### src/rtl/program_loader.sv
// Boot-time instruction loader. Receives a length-prefixed byte image, packs little-endian
// 32-bit words into instruction memory, checks an XOR checksum, and holds the core in reset
// until a complete, checksum-clean image is in place.
module program_loader #(
  parameter int unsigned MaxWords = 1024
) (
  input  logic        clk_i,
  input  logic        rst_i,
  input  logic [7:0]  rx_data_i,
  input  logic        rx_valid_i,
  output logic        rx_ready_o,
  input  logic        start_i,
  output logic        im_wr_o,
  output logic [31:0] im_addr_o,
  output logic [31:0] im_data_o,
  output logic        cpu_rst_o,
  output logic        done_o,
  output logic        err_o,
  output logic [15:0] word_count_o
);

  localparam logic [15:0] MaxLen = 16'(MaxWords);

  typedef enum logic [2:0] {StLenLo, StLenHi, StData, StCsum, StDone, StError} state_e;

  state_e      state_q, state_d;
  logic [7:0]  len_lo_q, len_lo_d;
  logic [15:0] word_count_q, word_count_d;
  logic [15:0] word_idx_q, word_idx_d;
  logic [1:0]  byte_idx_q, byte_idx_d;
  logic [23:0] asm_q, asm_d;       // bytes 0..2 of the word in flight; byte 3 comes off the wire
  logic [7:0]  csum_q, csum_d;
  logic        im_wr_q, im_wr_d;
  logic [31:0] im_addr_q, im_addr_d;
  logic [31:0] im_data_q, im_data_d;
  logic        cpu_rst_q, cpu_rst_d;
  logic        done_q, done_d;
  logic        err_q, err_d;

  logic        rx_ready;
  logic        accept;
  logic [15:0] len_full;
  logic        last_word;

  assign accept    = rx_valid_i && rx_ready;
  assign len_full  = {rx_data_i, len_lo_q};
  assign last_word = (word_idx_q + 16'd1) == word_count_q;

  // State register
  always_ff @(posedge clk_i or posedge rst_i) begin
    if (rst_i) begin
      state_q <= StLenLo;
    end else begin
      state_q <= state_d;
    end
  end

  // Next-state logic
  always_comb begin
    state_d = state_q;
    unique case (state_q)
      StLenLo: if (accept) state_d = StLenHi;
      StLenHi: begin
        if (accept) begin
          if (len_full > MaxLen)   state_d = StError;
          else if (len_full == '0) state_d = StCsum;
          else                     state_d = StData;
        end
      end
      StData:  if (accept && byte_idx_q == 2'd3 && last_word) state_d = StCsum;
      StCsum:  if (accept) state_d = (rx_data_i == csum_q) ? StDone : StError;
      StDone, StError: if (start_i) state_d = StLenLo;
      default: state_d = StLenLo;
    endcase
  end

  // FSM outputs: bytes are only taken while an image is being received
  always_comb begin
    rx_ready = 1'b0;
    unique case (state_q)
      StLenLo, StLenHi, StData, StCsum: rx_ready = 1'b1;
      default:                          rx_ready = 1'b0;
    endcase
  end

  // Datapath next-state: header capture, word assembly, checksum and status flags
  always_comb begin
    len_lo_d     = len_lo_q;
    word_count_d = word_count_q;
    word_idx_d   = word_idx_q;
    byte_idx_d   = byte_idx_q;
    asm_d        = asm_q;
    csum_d       = csum_q;
    im_wr_d      = 1'b0;
    im_addr_d    = im_addr_q;
    im_data_d    = im_data_q;
    cpu_rst_d    = cpu_rst_q;
    done_d       = done_q;
    err_d        = err_q;
    unique case (state_q)
      StLenLo: if (accept) len_lo_d = rx_data_i;
      StLenHi: begin
        if (accept) begin
          word_count_d = len_full;
          if (len_full > MaxLen) err_d = 1'b1;
        end
      end
      StData: begin
        if (accept) begin
          csum_d     = csum_q ^ rx_data_i;
          byte_idx_d = byte_idx_q + 2'd1;
          unique case (byte_idx_q)
            2'd0: asm_d[7:0]   = rx_data_i;
            2'd1: asm_d[15:8]  = rx_data_i;
            2'd2: asm_d[23:16] = rx_data_i;
            2'd3: begin
              im_data_d  = {rx_data_i, asm_q};
              im_addr_d  = {14'd0, word_idx_q, 2'b00};
              im_wr_d    = 1'b1;
              word_idx_d = word_idx_q + 16'd1;
            end
            default: ;
          endcase
        end
      end
      StCsum: begin
        if (accept) begin
          if (rx_data_i == csum_q) begin
            cpu_rst_d = 1'b0;
            done_d    = 1'b1;
          end else begin
            err_d = 1'b1;
          end
        end
      end
      StDone, StError: begin
        if (start_i) begin
          word_idx_d = '0;
          byte_idx_d = '0;
          asm_d      = '0;
          csum_d     = '0;
          done_d     = 1'b0;
          err_d      = 1'b0;
          cpu_rst_d  = 1'b1;
        end
      end
      default: ;
    endcase
  end

  // Datapath registers
  always_ff @(posedge clk_i or posedge rst_i) begin
    if (rst_i) begin
      len_lo_q     <= '0;
      word_count_q <= '0;
      word_idx_q   <= '0;
      byte_idx_q   <= '0;
      asm_q        <= '0;
      csum_q       <= '0;
      im_wr_q      <= 1'b0;
      im_addr_q    <= '0;
      im_data_q    <= '0;
      cpu_rst_q    <= 1'b1;
      done_q       <= 1'b0;
      err_q        <= 1'b0;
    end else begin
      len_lo_q     <= len_lo_d;
      word_count_q <= word_count_d;
      word_idx_q   <= word_idx_d;
      byte_idx_q   <= byte_idx_d;
      asm_q        <= asm_d;
      csum_q       <= csum_d;
      im_wr_q      <= im_wr_d;
      im_addr_q    <= im_addr_d;
      im_data_q    <= im_data_d;
      cpu_rst_q    <= cpu_rst_d;
      done_q       <= done_d;
      err_q        <= err_d;
    end
  end

  assign rx_ready_o   = rx_ready;
  assign im_wr_o      = im_wr_q;
  assign im_addr_o    = im_addr_q;
  assign im_data_o    = im_data_q;
  assign cpu_rst_o    = cpu_rst_q;
  assign done_o       = done_q;
  assign err_o        = err_q;
  assign word_count_o = word_count_q;

endmodule
### config.mk
export PLATFORM = asap7
export DESIGN_NAME = program_loader
export DESIGN_NICKNAME = d
export VERILOG_FILES = /design/src/rtl/program_loader.sv
export SDC_FILE = /design/constraint.sdc
export NUM_CORES = 1
export LEC_CHECK = 0
export BUFFER_PORTS_ARGS = -buffer_cell BUFx2_ASAP7_75t_R
export CORE_UTILIZATION = 59
export CORNER = WC
export CTS_CLUSTER_SIZE = 10
export DETAILED_ROUTE_END_ITERATION = 10
export MAX_ROUTING_LAYER = M5
export PLACE_DENSITY = 0.9
export SYNTH_ARGS = -nofsm -noshare
export SYNTH_HDL_FRONTEND = slang
export SYNTH_SLANG_ARGS = --single-unit
### constraint.sdc
# times in ps, capacitances in fF
create_clock -name clk_i -period 1110 [get_ports clk_i]
set_input_delay 111 -clock clk_i [delete_from_list [all_inputs] [get_ports clk_i]]
set_output_delay 111 -clock clk_i [all_outputs]
set_load 2 [all_outputs]
==> impl_metrics.csv, run 1 <==
group,metric,value,unit
cts,clockBufferDepth,2,
timing,grt_setup_unrepaired,"no",
critical_path,end_kind,"flop",
cts,htreeDepth,4,
timing,hold_viol,0,
detailed_routing,drtPass1Iterations,4,
grt,grt_overflow,0,
placed_design,gp_congestion,0.6020,
detailed_routing,drtAntennaViolNets,0,
detailed_routing,via_per_inst,6.507,
synthesis,netlist_instances,675,
detailed_routing,num_vias,6338,
cells_and_area,diodes,0,
critical_path,cp_cell_sequence,"AND3x1, AND3x1, NAND2x1, INVx5, BUFx2, OR2x2, OA21x2",
cts,clk_latency,126,ps
grt,grt_pass1_wl,2.887,mm
synthesis,avgSynthCellArea,0.1442,um^2
timing,worst_pin_slew,270.8,ps
cts,cts_buffers,17,
detailed_routing,drc_errors,0,
cells_and_area,final_cell_mix,"DFFASRHQNx1, TIEHIx1, INVx1, OA21x2, BUFx2",
critical_path,cpMostUsedCell,"AND3x1",
floorplanning,core,162.4,um^2
floorplanning,start_util,0.5992,
cts,root_buffer,"BUFx4",
grt,grt_usage,0.1326,
cts,cts_hold_buf,0,
critical_path,crit_buf_inv,2,
critical_path,crit_fanout,55,
synthesis,ys_ff_latch,129,
detailed_routing,wl_per_cell,1.841,um
critical_path,worstSetupStartpointType,"flop",
pwr,peakVddDrop,1.183,mV
critical_path,critPathKind,"flop to flop",
cells_and_area,drive_gt1_frac,0.3216,
timing,setup_viol,0,
cts,cts_resized,0,
pwr,power.leakage,1180,nW
detailed_routing,m2_length,644,um
critical_path,cpMaxStageDelayCell,"BUFx2",
critical_path,max_stage_delay,140,ps
critical_path,crit_required,1202,ps
detailed_routing,m3WireLength,878,um
cts,cts_sinks,129,
timing,finalSetupTns,0,ps
grt,grt_max_degree,81,
synthesis,ys_types,34,
cts,clk_pin_slew,22,ps
cells_and_area,nNetsFinal,879,
synthesis,ys_seq_area_frac,0.5025,
pwr,powerDensity,3614,nW/um^2
run,max_cap_viol_count,0,
cts,postCtsSetupBuffers,0,
detailed_routing,drt-total-wl,1.793,mm
floorplanning,die_h,14.84,um
detailed_routing,dr_wl_m4,211,um
worst_hold_path,holdCritPathClass,"input pin to async pin",
timing,period_minus_slack,749.4,ps
timing,maxSlewViolCount,0,
timing,final.setup_skew,9.845,ps
critical_path,cp_top_family,"simple AND/OR/NAND/NOR gates",
placed_design,hpwl,1.310,mm
timing,relSlewSlack,0.1538,
cts,cts_tree,"done",
synthesis,synth.yosys.warnings,1,
status,outcome,"finished clean",
cells_and_area,syn2layout_area_growth,16.84,%
floorplanning,dieArea,220.3,um^2
timing,fmax,1334,MHz
timing,hold_slack,21.64,ps
grt,grt_pass1_vias,5773,
floorplanning,ios,97,
critical_path,critPathArrivalTime,841,ps
floorplanning,fp-row-count,47,
timing,min_period_over_period,0.6751,
floorplanning,dieWidth,14.84,um
detailed_routing,dr.first_iter.drc_count,166,
synthesis,syn_area,97.32,um^2
placed_design,port_buffers,80,
## final timing paths
path / start / endpoint / slack, ps / cells past startpoint
max: state_q[2]$_DFFE_PP0P_ / im_data_o[30]$_DFFE_PP0P_ / 361 / 7
min: rst_i / im_data_o[9]$_DFFE_PP0P_ / 22 / 2
max reg2reg: state_q[2]$_DFFE_PP0P_ / im_data_o[30]$_DFFE_PP0P_ / 361 / 7
min reg2reg: done_o$_DFFE_PP0P_ / done_o$_DFFE_PP0P_ / 85 / 1
max in group asynchronous: rst_i / cpu_rst_o$_DFFE_PP1P_ / 810 / 3
min in group clk_i: start_i / state_q[2]$_DFFE_PP0P_ / 28 / 3
## sequential cells by signal (all words and copies together) (netlist names), 2 cells and up
signal	count
csum_q	8
word_count_o	16
byte_idx_q	2
asm_q	24
im_data_o	32
im_addr_o	16
word_idx_q	16
state_q	3
len_lo_q	8
## stage by stage
stage	util	area [um^2]	setup WS, ps	instances	power, mW
after floorplan	-	103.6	214.5	818	0.2760
after global placement	0.6679	108.5	364.8	942	0.2961
after detailed placement	0.6679	108.5	360.1	942	0.2992
after CTS	0.7002	113.7	362.8	974	0.4108
after global routing	0.7002	113.7	334.5	974	0.4253
final	0.7002	113.7	360.6	974	0.4109
## final cells by class
cell class	count	area, um^2
flip-flops and latches	129	48.90
multi-input cells	389	39.83
repair buffers	83	6.094
clock buffers	26	4.724
well taps	94	2.741
fillers	806	48.70
clock inverters	6	0.5103
inverters	102	4.564
tie cells	145	6.342
## cell usage after synthesis
library cell / number / area, um^2
OA222x2: 1 / 0.1750
BUFx3: 1 / 0.08748
OA21x2: 88 / 8.981
XNOR2x1: 2 / 0.3499
XNOR2x2: 14 / 2.245
AND4x1: 4 / 0.4082
INVx1: 101 / 4.418
XOR2x2: 7 / 1.123
OAI21x1: 14 / 1.633
AO21x1: 38 / 3.324
AOI21x1: 10 / 1.166
OR4x1: 9 / 0.9185
AND5x1: 4 / 0.4666
AO211x2: 1 / 0.2333
NAND2x1: 82 / 7.173
AO21x2: 1 / 0.1021
AO31x2: 1 / 0.2333
OR3x1: 13 / 1.137
OA211x2: 5 / 0.5832
TIELOx1: 1 / 0.04374
AND2x2: 29 / 2.537
AO32x1: 4 / 0.4666
TIEHIx1: 1 / 0.04374
OR2x6: 1 / 0.1750
BUFx2: 50 / 3.645
DFFASRHQNx1: 129 / 48.90
AND3x1: 12 / 1.050
NAND3x1: 3 / 0.4811
INVx2: 1 / 0.05832
NOR3x1: 2 / 0.3208
OR2x2: 18 / 1.575
BUFx6f: 2 / 0.2916
OAI22x1: 12 / 1.750
NOR2x1: 14 / 1.225
## layer usage
metal  part of all wire  global-route usage
M2                 0.36              0.2434
M3                 0.49              0.1965
M4                 0.12             0.02997
M5                0.032             0.03265
M6                    0                   -
M7                    0                   -
## cell families (layout without fill, tap and decap cells)
kind of cell	after synthesis	count (layout)	share of synthesized area
AND/OR/NAND/NOR	191	191	0.1795
AO/OA/AOI/OAI	175	175	0.1916
buffers and inverters	155	217	0.08734
flip-flops	129	129	0.5025
XOR/XNOR	23	23	0.03820
other	2	145	0.0008989
## where the power goes
group / switching, mW / internal (mW)
registers: 0.0297 / 0.126
logic: 0.0679 / 0.0742
clock network: 0.0424 / 0.0696
total: 0.140 / 0.270
Note: power is estimated with default switching activity, not from simulation.
==> inputs of run 2 (changes only) <==
- CORE_UTILIZATION: 59 -> 53
- PLACE_DENSITY: 0.9 -> 0.86
- clock period: 1110 -> 620 ps (I/O delays scaled with it)
==> run 2 against run 1 <==
Effect of this change:
- clock power rose by 76%
- largest power group unchanged
- core utilization fell by 4.7 points
- fmax rose by 36%
- clock skew fell by 1.1 ps
- via count rose by 2.6%
- critical endpoint is now state_q[0]$_DFFE_PP0P_
- hold slack got worse by 13 ps
- cell area rose by 2.7%
==> impl_metrics.csv, run 2 (same netlist as run 1, synthesis figures left out) <==
group,metric,value,unit
status,outcome,"finished clean",
critical_path,cp_cell_sequence,"OR4x1, OR3x1, OR4x1, XNOR2x1, AND5x1, AO31x2, AO21x2",
critical_path,critPathKind,"flop to flop",
placed_design,port_buffers,80,
detailed_routing,m2_length,677,um
cells_and_area,largest_reg_flops,32,
detailed_routing,via_per_inst,6.478,
critical_path,crit_fanout,10,
detailed_routing,drt-total-wl,1.815,mm
timing,relSlewSlack,0.2970,
cts,cts_sinks,129,
timing,setup_ws,68.54,ps
cts,cts_resized,0,
cts,cts_buffers,17,
detailed_routing,drc_errors,0,
detailed_routing,dr_wl_m4,185,um
critical_path,crit_required,711,ps
grt,grt_usage,0.1216,
cts,clk_pin_slew,24,ps
pwr,powerDensity,6284,nW/um^2
placed_design,gp_congestion,0.6206,
critical_path,reg2regPathDepth,7,
critical_path,r2r_end,"state_q[0]$_DFFE_PP0P_",
timing,hold_viol,0,
timing,finalSetupTns,0,ps
cts,clockBufferDepth,2,
detailed_routing,num_vias,6504,
worst_hold_path,holdCritPathClass,"input pin to async pin",
floorplanning,die_h,15.55,um
placed_design,pre_cts_ws,76.65,ps
floorplanning,ios,97,
cells_and_area,syn2layout_area_growth,19.95,%
critical_path,critPathArrivalTime,642,ps
cells_and_area,postLayoutCoreUtil,0.6536,
detailed_routing,m3WireLength,893,um
critical_path,cpMaxStageDelayCell,"OR4x1",
detailed_routing,wl_per_cell,1.808,um
critical_path,rrSetupSlack,69,ps
timing,worst_pin_slew,225.0,ps
detailed_routing,drtPass1Iterations,4,
timing,fmax,1813,MHz
detailed_routing,drtAntennaViolNets,0,
detailed_routing,dr.first_iter.drc_count,145,
timing,setup_viol,0,
timing,final.setup_skew,8.720,ps
critical_path,crit_buf_inv,0,
timing,period_minus_slack,551.5,ps
cts,htreeDepth,4,
grt,grt_max_degree,74,
floorplanning,fp-row-count,49,
critical_path,cpMostUsedCell,"OR4x1",
critical_path,r2r_start,"word_idx_q[3]$_DFFE_PP0P_",
pwr,p_total,0.7336,mW
cts,postCtsSetupBuffers,0,
timing,grt_setup_unrepaired,"no",
critical_path,max_stage_delay,105,ps
cells_and_area,final_cell_mix,"DFFASRHQNx1, TIEHIx1, BUFx2, INVx1, OA21x2",
run,max_cap_viol_count,0,
floorplanning,core,178.6,um^2
floorplanning,dieArea,241.8,um^2
cts,cts_tree,"done",
cells_and_area,diodes,0,
timing,hold_slack,8.897,ps
cts,root_buffer,"BUFx4",
cells_and_area,nNetsFinal,905,
timing,min_period_over_period,0.8895,
grt,grt_pass1_vias,5955,
floorplanning,start_util,0.5449,
placed_design,hpwl,1.318,mm
timing,maxSlewViolCount,0,
pwr,peakVddDrop,1.976,mV
cts,clk_latency,125,ps
grt,grt_pass1_wl,2.908,mm
floorplanning,dieWidth,15.55,um
grt,grt_overflow,0,
pwr,power.leakage,1217,nW
critical_path,end_kind,"flop",
cells_and_area,drive_gt1_frac,0.3411,
critical_path,cp_top_family,"simple AND/OR/NAND/NOR gates",
critical_path,worstSetupStartpointType,"flop",
-- run 2: cell count changes in the layout (fill, tap and decap cells not counted), sizes merged --
cell     change
CKINVDC      +5
INV          +3
BUF         +18
-- run 2: area by class of cell --
cell class	count	area, um^2
sequential	129	48.90
tie	145	6.342
multi-input combinational	389	39.83
tap	98	2.858
inverter	102	4.578
fill	914	61.86
timing repair buffer	109	8.136
clock inverter	14	2.522
clock buffer	18	3.572
-- run 2: power by group --
| group | switching (mW) | internal [mW] |
|---|---|---|
| logic | 0.128 | 0.136 |
| clock network | 0.0904 | 0.106 |
| registers | 0.0465 | 0.225 |
| total | 0.265 | 0.467 |
-- run 2: worst max path at each step --
| stage | startpoint | endpoint | slack (ps) | depth (start not counted) |
|---|---|---|---|---|
| 3_3_place_gp | word_idx_q[1]$_DFFE_PP0P_ | state_q[0]$_DFFE_PP0P_ | 84 | 7 |
| 5_1_grt | word_idx_q[3]$_DFFE_PP0P_ | state_q[0]$_DFFE_PP0P_ | 58 | 7 |
| 4_1_cts | word_idx_q[3]$_DFFE_PP0P_ | state_q[0]$_DFFE_PP0P_ | 70 | 7 |
| 2_1_floorplan | word_idx_q[0]$_DFFE_PP0P_ | state_q[0]$_DFFE_PP0P_ | 83 | 9 |
| 6_report | word_idx_q[3]$_DFFE_PP0P_ | state_q[0]$_DFFE_PP0P_ | 69 | 7 |
| 3_5_place_dp | word_idx_q[3]$_DFFE_PP0P_ | state_q[0]$_DFFE_PP0P_ | 77 | 7 |
-- run 2: repair_timing --
item	CTS	global route
hold buffers	11	0
endpoints found under the setup margin	0	0
hold endpoints to repair	91	0
-- run 2: metrics by stage --
stage          cells  area, um^2
2_1_floorplan    818       103.6
3_3_place_gp     961       109.8
3_5_place_dp     961       109.8
4_1_cts         1004       116.7
5_1_grt         1004       116.7
6_report        1004       116.7
-- run 2: worst register-to-register path, delay by kind of cell (launching register included) --
family                    cells  stage delay, ps
DFF                           1              97
AOI/OAI and AO/OA             2              64
xor gates and xnor gates      1              25
and+or+nand+nor               4             334
-- run 2: per-layer routing --
metal	share of wire	vias to the layer above	track usage
M2	0.37	3558	0.2227
M6	0	0	-
M5	0.032	0	0.02822
M3	0.49	431	0.1838
M1	-	2441	-
M4	0.10	74	0.02425
M7	0	-	-
==> inputs of run 3 (changes only) <==
- RECOVER_POWER: default -> 100
==> run 3 against run 2 <==
Effect of this change:
- worst setup slack got worse by 18 ps
- core utilization is 0.065 points lower
- non-clock buffer count stayed put
- critical path depth unchanged
- sequential power hardly changed
- hold slack improved by 0.47 ps
==> impl_metrics.csv, run 3 (same netlist as run 1, synthesis figures left out) <==
group,metric,value,unit
floorplanning,dieArea,241.8,um^2
pwr,sw_frac_of_total,0.3619,
detailed_routing,via_per_inst,6.504,
cts,cts_hold_buf,11,
cells_and_area,drive_gt1_frac,0.3411,
cts,clk_pin_slew,24,ps
pwr,power_frac_seq,0.371,
timing,setup_viol,0,
grt,grt_overflow,0,
critical_path,crit_buf_inv,2,
detailed_routing,wl_per_cell,1.802,um
grt,grt_pass1_vias,5955,
cts,clk_latency,124,ps
detailed_routing,drc_errors,0,
cts,postCtsSetupBuffers,0,
critical_path,cpMaxStageDelayCell,"BUFx2",
pwr,powerDensity,6289,nW/um^2
timing,worst_pin_slew,220.0,ps
worst_hold_path,holdCritPathClass,"input pin to async pin",
critical_path,cp_top_family,"buffers and inverters",
cts,htreeDepth,4,
critical_path,critPathArrivalTime,660,ps
cts,root_buffer,"BUFx4",
cells_and_area,diodes,0,
run,max_cap_viol_count,0,
timing,relSlewSlack,0.3124,
cts,clockBufferDepth,2,
status,outcome,"finished clean",
detailed_routing,drt-total-wl,1.809,mm
critical_path,cpMostUsedCell,"AND3x1",
timing,hold_slack,9.366,ps
cts,cts_tree,"done",
floorplanning,start_util,0.5449,
cells_and_area,syn2layout_area_growth,19.83,%
critical_path,end_kind,"flop",
timing,final.setup_skew,8.300,ps
pwr,clockPowerShare,0.268,
placed_design,gp_congestion,0.6206,
floorplanning,dieWidth,15.55,um
timing,maxSlewViolCount,0,
grt,grt_pass1_wl,2.908,mm
critical_path,worstSetupStartpointType,"flop",
grt,grt_max_degree,74,
placed_design,port_buffers,80,
critical_path,cp_cell_sequence,"AND3x1, AND3x1, NAND2x1, INVx5, BUFx2, AO21x1, OA21x2",
grt,grt_usage,0.1216,
critical_path,crit_fanout,33,
cells_and_area,nNetsFinal,905,
critical_path,critPathKind,"flop to flop",
timing,setup_ws,50.23,ps
floorplanning,die_h,15.55,um
timing,period_minus_slack,569.8,ps
critical_path,max_stage_delay,120,ps
floorplanning,ios,97,
detailed_routing,drtAntennaViolNets,0,
timing,grt_setup_unrepaired,"no",
placed_design,pre_cts_ws,76.65,ps
timing,finalSetupTns,0,ps
pwr,power.leakage,1211,nW
cells_and_area,final_cell_mix,"DFFASRHQNx1, TIEHIx1, BUFx2, INVx1, OA21x2",
pwr,p_int,0.4668,mW
detailed_routing,dr.first_iter.drc_count,153,
pwr,peakVddDrop,1.975,mV
pwr,pwr-share-comb,0.361,
floorplanning,core,178.6,um^2
detailed_routing,drtPass1Iterations,4,
timing,fmax,1755,MHz
cts,cts_sinks,129,
cells_and_area,largest_reg_flops,32,
placed_design,hpwl,1.318,mm
timing,hold_viol,0,
cts,cts_buffers,17,
critical_path,crit_required,710,ps
timing,min_period_over_period,0.9190,
detailed_routing,num_vias,6530,
cts,cts_resized,0,
floorplanning,fp-row-count,49,
pwr,p_sw,0.2654,mW
cells_and_area,postLayoutCoreUtil,0.6530,
pwr,p_total,0.7334,mW
[run 3: final timing paths]
path | start | to | slack, ps | cells past startpoint
worst max register to register | state_q[0]$_DFFE_PP0P_ | word_idx_q[15]$_DFFE_PP0P_ | 50 | 7
worst min-delay path | rst_i | im_data_o[12]$_DFFE_PP0P_ | 9 | 3
min in group clk_i | rx_data_i[3] | len_lo_q[3]$_DFFE_PP0P_ | 11 | 3
max in group asynchronous | rst_i | im_data_o[24]$_DFFE_PP0P_ | 381 | 4
worst min register to register | im_addr_o[7]$_DFFE_PP0P_ | im_addr_o[7]$_DFFE_PP0P_ | 86 | 1
worst max-delay path | state_q[0]$_DFFE_PP0P_ | word_idx_q[15]$_DFFE_PP0P_ | 50 | 7
[run 3: final cells by class]
cell class / count / area [um^2]
fill: 916 / 61.98
sequential: 129 / 48.90
inverter: 102 / 4.578
timing repair buffer: 109 / 8.019
clock buffer: 18 / 3.572
tap: 98 / 2.858
clock inverter: 14 / 2.522
multi-input combinational: 389 / 39.83
tie: 145 / 6.342
[run 3: power by group through the flow]
stage	sequential (mW)	clock [mW]	combinational, mW
2_1_floorplan	0.265	0	0.228
3_3_place_gp	0.273	0	0.260
3_5_place_dp	0.275	0	0.262
4_1_cts	0.272	0.198	0.265
5_1_grt	0.275	0.204	0.279
6_report	0.272	0.197	0.265
[run 3: worst min-delay path: stages]
cell	delay, ps
BUFx2	23
BUFx2	31
INVx5	66
[run 3: routing by layer]
layer / track usage / wire (um)
M2: 0.2227 / 673
M3: 0.1838 / 895
M4: 0.02425 / 181
M5: 0.02822 / 59
M6: - / 0
M7: - / 0
[run 3: metrics by stage]
stage	cell area, um^2	cells
finish	116.6	1004
global route	116.6	1004
CTS	116.7	1004
detailed placement	109.8	961
global placement	109.8	961
floorplan	103.6	818
